### src/rtl/dma_mc_pkg.sv
// Shared types and widths for the multi-channel DMA write engine.
package dma_mc_pkg;

  localparam int BEAT_BYTES = 64;
  localparam int CTX_ADDR_W = 64;
  localparam int CTX_LEN_W  = 32;

  typedef enum logic [1:0] {ENG_ARB, ENG_CMD, ENG_DATA} eng_state_t;
  typedef enum logic {CH_IDLE, CH_ACTIVE} ch_state_t;

  typedef struct packed {
    logic [CTX_ADDR_W-1:0] addr;
    logic [CTX_LEN_W-1:0]  remaining;
    logic [CTX_LEN_W-1:0]  chunk;
    logic [23:0]           beat_idx;
    logic [31:0]           cmd_cnt;
  } ch_ctx_t;

endpackage

### src/rtl/rr_arbiter.sv
// Round-robin arbiter: combinational one-hot grant and index from the request vector.
// The priority pointer moves to the slot after the winner on each accept pulse.
module rr_arbiter #(
  parameter  int N  = 4,
  localparam int IW = (N > 1) ? $clog2(N) : 1
) (
  input  logic          clk,
  input  logic          rst,
  input  logic [N-1:0]  req,
  input  logic          accept,
  output logic [N-1:0]  grant,
  output logic [IW-1:0] grant_idx,
  output logic          grant_vld
);

  logic [IW-1:0] ptr_q, ptr_d;
  int            idx;

  // Scan from the far end so the slot nearest the pointer is written last and wins.
  always_comb begin
    grant     = '0;
    grant_idx = '0;
    grant_vld = 1'b0;
    idx       = 0;
    for (int k = N - 1; k >= 0; k--) begin
      idx = (int'(ptr_q) + k) % N;
      if (req[IW'(idx)]) begin
        grant_vld = 1'b1;
        grant_idx = IW'(idx);
      end
    end
    if (grant_vld) grant[grant_idx] = 1'b1;
    ptr_d = (accept && grant_vld) ? IW'((int'(grant_idx) + 1) % N) : ptr_q;
  end

  always_ff @(posedge clk or posedge rst) begin
    if (rst) ptr_q <= '0;
    else     ptr_q <= ptr_d;
  end

endmodule

### src/rtl/dma_write_engine_mc.sv
// Multi-channel DMA write engine: chunks each channel's transfer into commands, grants channels
// round-robin per chunk and streams {channel id, beat index} lanes on one cmd/data stream pair.
module dma_write_engine_mc import dma_mc_pkg::*; #(
  parameter  int NUM_CH     = 4,
  parameter  int DATA_WIDTH = BEAT_BYTES * 8,
  parameter  int ADDR_WIDTH = 64,
  parameter  int LEN_WIDTH  = 32,
  localparam int BB         = DATA_WIDTH / 8,
  localparam int IW         = (NUM_CH > 1) ? $clog2(NUM_CH) : 1
) (
  input  logic                         clk,
  input  logic                         rst,
  input  logic [NUM_CH-1:0]            cfg_start,
  input  logic [NUM_CH*ADDR_WIDTH-1:0] cfg_addr,
  input  logic [NUM_CH*LEN_WIDTH-1:0]  cfg_len,
  input  logic [NUM_CH*LEN_WIDTH-1:0]  cfg_chunk,
  output logic                         m_axis_cmd_valid,
  input  logic                         m_axis_cmd_ready,
  output logic [ADDR_WIDTH-1:0]        m_axis_cmd_address,
  output logic [LEN_WIDTH-1:0]         m_axis_cmd_length,
  output logic                         m_axis_data_valid,
  input  logic                         m_axis_data_ready,
  output logic [DATA_WIDTH-1:0]        m_axis_data_data,
  output logic [BB-1:0]                m_axis_data_keep,
  output logic                         m_axis_data_last,
  output logic [NUM_CH-1:0]            sts_busy,
  output logic [NUM_CH-1:0]            sts_done,
  output logic [NUM_CH*32-1:0]         sts_cmd_cnt
);

  localparam int LOG_BB = $clog2(BB);

  ch_state_t             ch_state_q [NUM_CH];
  ch_state_t             ch_state_d [NUM_CH];
  ch_ctx_t               ctx_q [NUM_CH];
  ch_ctx_t               ctx_d [NUM_CH];
  eng_state_t            eng_q, eng_d;
  logic [IW-1:0]         sel_q, sel_d;
  logic                  cmd_valid_q, cmd_valid_d;
  logic [ADDR_WIDTH-1:0] cmd_addr_q, cmd_addr_d;
  logic [LEN_WIDTH-1:0]  cmd_len_q, cmd_len_d;
  logic                  data_valid_q, data_valid_d;
  logic [DATA_WIDTH-1:0] data_q, data_d;
  logic [BB-1:0]         keep_q, keep_d;
  logic                  last_q, last_d;
  logic [LEN_WIDTH-1:0]  beats_left_q, beats_left_d;
  logic [NUM_CH-1:0]     done_q, done_d;

  logic [NUM_CH-1:0]     arb_grant;
  logic [IW-1:0]         arb_idx;
  logic                  arb_vld, arb_accept;
  logic [CTX_ADDR_W-1:0] g_addr;
  logic [CTX_LEN_W-1:0]  g_rem, g_chunk, next_rem;
  logic [LEN_WIDTH-1:0]  nbeats;
  logic [LOG_BB-1:0]     len_rem;

  function automatic logic [DATA_WIDTH-1:0] beat_pattern(input logic [IW-1:0] ch,
                                                         input logic [23:0] idx);
    logic [DATA_WIDTH-1:0] p;
    for (int l = 0; l < DATA_WIDTH / 32; l++) p[l*32 +: 32] = {8'(ch), idx};
    return p;
  endfunction

  function automatic logic [BB-1:0] keep_mask(input logic [LOG_BB-1:0] rem, input logic fin);
    logic [BB-1:0] k;
    for (int b = 0; b < BB; b++) k[b] = !fin || (rem == '0) || (b < int'(rem));
    return k;
  endfunction

  rr_arbiter #(.N(NUM_CH)) u_arb (
    .clk       (clk),
    .rst       (rst),
    .req       (sts_busy),
    .accept    (arb_accept),
    .grant     (arb_grant),
    .grant_idx (arb_idx),
    .grant_vld (arb_vld)
  );

  always_comb begin
    ch_state_d   = ch_state_q;
    ctx_d        = ctx_q;
    eng_d        = eng_q;
    sel_d        = sel_q;
    cmd_valid_d  = cmd_valid_q;
    cmd_addr_d   = cmd_addr_q;
    cmd_len_d    = cmd_len_q;
    data_valid_d = data_valid_q;
    data_d       = data_q;
    keep_d       = keep_q;
    last_d       = last_q;
    beats_left_d = beats_left_q;
    done_d       = '0;
    arb_accept   = 1'b0;
    next_rem     = '0;
    nbeats       = '0;
    g_addr       = '0;
    g_rem        = '0;
    g_chunk      = '0;
    len_rem      = cmd_len_q[LOG_BB-1:0];
    for (int i = 0; i < NUM_CH; i++) begin
      if (arb_grant[i]) begin
        g_addr  = ctx_q[i].addr;
        g_rem   = ctx_q[i].remaining;
        g_chunk = ctx_q[i].chunk;
      end
    end
    // Starts only land on idle channels, so they never collide with the engine's write-back.
    for (int i = 0; i < NUM_CH; i++) begin
      if (cfg_start[i] && ch_state_q[i] == CH_IDLE) begin
        ctx_d[i].addr      = CTX_ADDR_W'(cfg_addr[i*ADDR_WIDTH +: ADDR_WIDTH]);
        ctx_d[i].remaining = CTX_LEN_W'(cfg_len[i*LEN_WIDTH +: LEN_WIDTH]);
        ctx_d[i].chunk     = CTX_LEN_W'(cfg_chunk[i*LEN_WIDTH +: LEN_WIDTH]);
        ctx_d[i].beat_idx  = '0;
        ctx_d[i].cmd_cnt   = '0;
        if (cfg_len[i*LEN_WIDTH +: LEN_WIDTH] == '0) done_d[i] = 1'b1;
        else                                         ch_state_d[i] = CH_ACTIVE;
      end
    end
    case (eng_q)
      ENG_ARB: begin
        if (arb_vld) begin
          arb_accept  = 1'b1;
          sel_d       = arb_idx;
          eng_d       = ENG_CMD;
          cmd_valid_d = 1'b1;
          cmd_addr_d  = ADDR_WIDTH'(g_addr);
          cmd_len_d   = LEN_WIDTH'((g_chunk == '0 || g_chunk > g_rem) ? g_rem : g_chunk);
        end
      end
      ENG_CMD: begin
        if (m_axis_cmd_ready) begin
          nbeats       = (cmd_len_q >> LOG_BB) + LEN_WIDTH'(len_rem != '0);
          cmd_valid_d  = 1'b0;
          eng_d        = ENG_DATA;
          data_valid_d = 1'b1;
          beats_left_d = nbeats;
          data_d       = beat_pattern(sel_q, ctx_q[sel_q].beat_idx);
          last_d       = (nbeats == LEN_WIDTH'(1));
          keep_d       = keep_mask(len_rem, nbeats == LEN_WIDTH'(1));
        end
      end
      ENG_DATA: begin
        if (m_axis_data_ready) begin
          ctx_d[sel_q].beat_idx = ctx_q[sel_q].beat_idx + 24'd1;
          if (last_q) begin
            data_valid_d = 1'b0;
            last_d       = 1'b0;
            eng_d        = ENG_ARB;
            next_rem     = ctx_q[sel_q].remaining - CTX_LEN_W'(cmd_len_q);
            ctx_d[sel_q].addr      = ctx_q[sel_q].addr + CTX_ADDR_W'(cmd_len_q);
            ctx_d[sel_q].remaining = next_rem;
            ctx_d[sel_q].cmd_cnt   = ctx_q[sel_q].cmd_cnt + 32'd1;
            if (next_rem == '0) begin
              ch_state_d[sel_q] = CH_IDLE;
              done_d[sel_q]     = 1'b1;
            end
          end else begin
            beats_left_d = beats_left_q - LEN_WIDTH'(1);
            data_d       = beat_pattern(sel_q, ctx_q[sel_q].beat_idx + 24'd1);
            last_d       = (beats_left_q == LEN_WIDTH'(2));
            keep_d       = keep_mask(len_rem, beats_left_q == LEN_WIDTH'(2));
          end
        end
      end
      default: eng_d = ENG_ARB;
    endcase
  end

  always_ff @(posedge clk or posedge rst) begin
    if (rst) begin
      for (int i = 0; i < NUM_CH; i++) begin
        ch_state_q[i] <= CH_IDLE;
        ctx_q[i]      <= '0;
      end
      eng_q        <= ENG_ARB;
      sel_q        <= '0;
      cmd_valid_q  <= 1'b0;
      cmd_addr_q   <= '0;
      cmd_len_q    <= '0;
      data_valid_q <= 1'b0;
      data_q       <= '0;
      keep_q       <= '0;
      last_q       <= 1'b0;
      beats_left_q <= '0;
      done_q       <= '0;
    end else begin
      ch_state_q   <= ch_state_d;
      ctx_q        <= ctx_d;
      eng_q        <= eng_d;
      sel_q        <= sel_d;
      cmd_valid_q  <= cmd_valid_d;
      cmd_addr_q   <= cmd_addr_d;
      cmd_len_q    <= cmd_len_d;
      data_valid_q <= data_valid_d;
      data_q       <= data_d;
      keep_q       <= keep_d;
      last_q       <= last_d;
      beats_left_q <= beats_left_d;
      done_q       <= done_d;
    end
  end

  always_comb begin
    sts_busy    = '0;
    sts_cmd_cnt = '0;
    for (int i = 0; i < NUM_CH; i++) begin
      sts_busy[i]             = (ch_state_q[i] == CH_ACTIVE);
      sts_cmd_cnt[i*32 +: 32] = ctx_q[i].cmd_cnt;
    end
  end

  assign sts_done           = done_q;
  assign m_axis_cmd_valid   = cmd_valid_q;
  assign m_axis_cmd_address = cmd_addr_q;
  assign m_axis_cmd_length  = cmd_len_q;
  assign m_axis_data_valid  = data_valid_q;
  assign m_axis_data_data   = data_q;
  assign m_axis_data_keep   = keep_q;
  assign m_axis_data_last   = last_q;

endmodule

### config.mk
export PLATFORM = asap7
export DESIGN_NAME = dma_write_engine_mc
export DESIGN_NICKNAME = d
export VERILOG_FILES = /design/src/rtl/dma_mc_pkg.sv /design/src/rtl/rr_arbiter.sv /design/src/rtl/dma_write_engine_mc.sv
export SDC_FILE = /design/constraint.sdc
export NUM_CORES = 2
export LEC_CHECK = 0
export BUFFER_PORTS_ARGS = -buffer_cell BUFx2_ASAP7_75t_R
export CORE_MARGIN = 1.5
export CORE_UTILIZATION = 45
export CORNER = TC
export CTS_CLUSTER_SIZE = 24
export DETAILED_ROUTE_END_ITERATION = 7
export PLACE_DENSITY_LB_ADDON = 0.08
export SLEW_MARGIN = 20
export SYNTH_ARGS = -nofsm -noshare
export SYNTH_HDL_FRONTEND = slang
export SYNTH_SLANG_ARGS = --single-unit
export TNS_END_PERCENT = 50
### constraint.sdc
# times in ps, capacitances in fF
create_clock -name clk -period 3950 [get_ports clk]
set_input_delay 987.5 -clock clk [delete_from_list [all_inputs] [get_ports clk]]
set_output_delay 987.5 -clock clk [all_outputs]
set_load 5 [all_outputs]
* Yosys cells after proc, flatten, opt, wreduce, memory -nomap -nowiden
Cells that the tools add are included.
Cells by class: add/subtract/negate cells 10, $lt $le $gt $ge 74, equal/unequal tests 9, mux-type cells 116, bitwise logic cells 8, reduce and logical (&&, ||, !) cells 156
Operators by type and width (number):
- bitwise mux 736 bit | 4
- 2-to-1 mux 736 bit | 3
- 2-to-1 mux 512 bit | 3
- demux 184 bit (select 2 bit) | 4
- 2-to-1 mux 184 bit | 7
- case mux 512 bit (2 select lines) | 1
- 2-to-1 mux 64 bit | 7
- 2-to-1 mux 32 bit | 13
- binary-select mux 184 bit (select 2 bit) | 1
- logical NOT 32 bit | 6
- < comparator 6 bit (first input constant) | 31
- logical OR 1 bit | 129
- case mux 64 bit (2 select lines) | 1
- 2-to-1 mux 120 bit | 1
- < comparator 5 x 6 -> 1 bit (first input constant) | 16
- adder 64 x 32 -> 64 bit | 1
- case mux 32 bit (2 select lines) | 1
- 2-to-1 mux 56 bit | 1
- < comparator 4 x 6 -> 1 bit (first input constant) | 8
- 2-to-1 mux 1 bit | 41
- 2-to-1 mux 4 bit | 9
- adder 32 x 1 -> 32 bit (second input constant) | 1
- equality test 32 x 2 -> 1 bit (second input constant) | 1
- greater-than comparator 32 bit | 1
- 37 further kinds | 82
Word-level totals: register bits 1457, input port bits 520, output and inout bits 811, logic and storage cells 409

* Logic depth before layout (Yosys ltp)
word-level depth 20, depth in mapped cells 19, depth with buffers taken out 15

* Hierarchy
Synthesis repeated with hierarchy kept, for this count alone.
Unflattened totals: cell total of the unflattened synthesis 7665, area, all modules 995.552 um^2
By module, submodules not included:
- dma_write_engine_mc | times used 1, cells each 7634, area each 991.979 um^2, sequential area each 367.329 um^2
- rr_arbiter | times used 1, cells each 31, area each 3.572 um^2, sequential area each 0.758 um^2

* Worst setup path before layout
Ideal clock, no wire load.
path kind input -> register, start in m_axis_data_ready, end reg ctx_q[670] in the netlist's numbering, setup time 28.0 ps, arrival time 1216.8 ps, data required time 3922.0 ps, setup slack 2705.2 ps, stages on the path 8, buffers on the path 2, path through AND3x1 -> AND2x2 -> NAND2x1 -> OR2x2 -> BUFx2 -> BUFx2 -> OA211x2 -> AOI21x1
On the way: longest elaborated chain between the ends 2
Ends and longest elaborated chain:
- start: declaration | RTL line dma_write_engine_mc.sv:22 | input logic m_axis_data_ready,
- 2-to-1 mux 736 bit | RTL line dma_write_engine_mc.sv:144 | if (m_axis_data_ready) begin
- 2-to-1 mux 736 bit | RTL line dma_write_engine_mc.sv:120 | case (eng_q)
- end signal: assignment | RTL line dma_write_engine_mc.sv:189 | ctx_q <= ctx_d;
- end: declaration | RTL line dma_write_engine_mc.sv:35 | ch_ctx_t ctx_q [NUM_CH];
No other way between the ends. A chain may end at the register's enable or synchronous reset.

==> out/summary.txt <==
run status: complete, no violations
pin count of the biggest net entering global routing: 134
crit-path max FO: 69
share of cells above drive strength 1: 37.7%
RSZ-0062 raised after global routing: false
gr usage total: 16.1%
nets: 9290
Clock Skews: 15.7 ps
WP data required: 4019 ps
worst min path class: register to register
Slew @ Worst Pin: 274 ps
M3 wire len: 17000 µm
worst reg2reg path depth: 17
DRT iter0 DRCs: 2088
first-pass detailed-route iteration total: 5
Syn Area/Cell: 0.132 µm²
Clk pwr share: 11.1%
end of the critical path: ctx_q[178]
std cell rows: 173
CP arrival: 1599 ps
sequential share of power: 22.2%
H-tree levels: 2
cts hold-fix bufs: 0
Multi-input gate area: 502 µm²
most frequent cells in the layout: BUFx2 (1239), DFFASRHQNx1 (971), TIEHIx1 (971)
LEAKAGE: 0.806 µW
area grow syn2layout: 11.0%
Reg clk slew, reported paths: 16 ps
M4 wire len: 4720 µm
WL/cell: 3.81 µm
Hold Fails Final Rpt: 0
ANT nets after route: 0
Reg2Reg Setup Slack: 2962 ps
post-synthesis async set-or-reset flop share: 100%
Net Sw Frac: 48.0%
worst r2r src: sel_q[0]
reg2reg end: ctx_q[178]
post-synthesis cell type count: 51
Core Area: 2190 µm²
Hold WS: 56.3 ps
PwrDens: 2340 nW/µm²
Most used DFF post-synth: DFFASRHQNx1
startpoint types: primary input
Sink Count: 971
max_slew headroom: 14.4%
Final Util: 50.1%
latest clock arrival within the worst-skew pair: 105 ps
Int Pwr: 1330 µW
Peak VDD IR: 1.09 mV
Combinational Power Share: 66.7%
vias per cell: 8.79
vias in the first global route: 67931
Synth Register Bits: 971
Period Utilization, post-route: 38.7%
final wirelength: 35200 µm
non-filler cells, final: 9248
CP dominant cell by count: BUFx3
CTS tree: built
Die ar.: 2480 µm²
fmax: 653 MHz
Die X: 49.8 µm
CP Class: primary input to register
fill count: 11852
clock tree buffer depth: 3
detailed placer's ending HPWL: 25000 µm
Total Neg Setup Slack: 0 ps
CTS buffer count: 57
sequential fraction of the synthesis area: 37.3%
Placer Congestion: 0.633
Seq. cell area: 368 µm²
port bufs: 1234
M2 Wirelength: 11700 µm
Die Span Y: 49.8 µm
initial core utilization: 45.1%
slowest stage delay, CP: 107 ps
setup repair bufs after CTS: 0
boundary pin count: 1331
remaining design rule violation count: 0
first-pass GRT wire length: 48200 µm
crit-path cells: BUFx2 -> AND3x1 -> NAND2x1 -> OR3x1 -> BUFx3 -> BUFx3 -> OA211x2 -> AOI21x1
Synth Cell Area: 987 µm²
Psw: 1230 µW
CP startpoint: m_axis_data_ready
crit end category: register
total of max-cap violations: 0
Mapped Cells: 7482
commonest non-fill, non-tap cell in the layout: BUFx2
total number of vias: 81261
CTS root buf: BUFx16f
dpl cells: 9133
antenna fix cells: 0
max-slew violation count: 0
Critical Path Slowest Stage Cell: OR3x1
min Tclk post-route: 1530 ps
YS warnings: 1
PostCTS Resize Cnt: 0
gr ovfl total: 0
# setup viols final: 0
-- metal layers --
metal | share of wire [%] | global-route usage [%] | up-vias
M2 | 33 | 35.1 | 46272
M1 | - | - | 26690
M7 | 0.028 | 0.0443 | -
M3 | 48 | 33.0 | 7151
M6 | 0.011 | 0 | 2
M4 | 13 | 6.02 | 1130
M5 | 5.1 | 4.75 | 16
-- critical path: cells and delay by family --
kind	cells	cell delay, ps
simple gates	3	238
buf+inv	3	188
compound gates	2	102
-- cells in the mapped netlist, types with 69 or more instances --
cell         number  share of area [%]
BUFx2          1130                8.3
AO21x1          464                4.1
AND2x2          208                1.8
OAI21x1         143                1.7
INVx1           682                3.0
NAND2x1         834                7.4
AOI21x1         474                5.6
OR2x2           173                1.5
OA21x2          303                3.1
AND3x1          287                2.5
OA211x2         718                8.5
NOR2x1          148                1.3
XNOR2x2         164                2.7
DFFASRHQNx1     971                 37
OR3x1           107               0.95
AO32x1           69               0.82
-- state kept, by name, indices dropped and copies added, names as in the netlist --
name	count
m_axis_data_valid	1
u_arb.ptr_q	2
sts_cmd_cnt	128
sel_q	2
m_axis_data_last	1
sts_busy	4
m_axis_cmd_valid	1
sts_done	4
beats_left_q	32
eng_q	2
m_axis_cmd_address	64
m_axis_data_data	26
ctx_q	608
m_axis_data_keep	64
m_axis_cmd_length	32
-- how the worst min path moves through the flow --
stage	from	end	slack, ps	cells after the start
floorplan	m_axis_data_keep[0]	m_axis_data_keep[0]	54	1
global placement	m_axis_data_keep[0]	m_axis_data_keep[0]	56	1
detailed placement	m_axis_data_keep[0]	m_axis_data_keep[0]	56	1
CTS	m_axis_data_keep[0]	m_axis_data_keep[0]	57	1
global route	m_axis_data_keep[23]	m_axis_data_keep[23]	58	1
finish	m_axis_data_keep[0]	m_axis_data_keep[0]	56	1
-- power by group through the flow --
stage                     sequential [µW]  clock [µW]  combinational, µW
final                                 570         285               1710
after global routing                  575         294               1760
after CTS                             567         285               1690
after detailed placement              574           0               1690
after global placement                573           0               1680
after floorplan                       552           0               1470
-- kinds of logic after synthesis --
logic type      share of synthesized area [%]
simple gates                             17.6
buf+inv                                  11.9
fa+ha+maj                               0.552
other cells                           0.00886
flops                                    37.3
xor+xnor                                 3.66
compound gates                           29.0
-- per-stage QoR --
step           total power [µW]  cell area (µm²)  setup slack [ps]
3_3_place_gp               2250             1060              2378
5_1_grt                    2630             1100              2431
4_1_cts                    2550             1090              2461
6_report                   2570             1100              2420
3_5_place_dp               2260             1060              2353
2_1_floorplan              2020             1030               234
-- layout make-up --
cell class | count | share of cell area, %
inverters | 686 | 2.75
tie cells | 1067 | 4.26
clock inverters | 20 | 0.170
clock buffers | 85 | 2.71
well taps | 433 | 1.15
multi-input cells | 4638 | 45.8
repair buffers | 1348 | 9.62
flip-flops and latches | 971 | 33.6
Note: power is estimated with default switching activity, not from simulation.
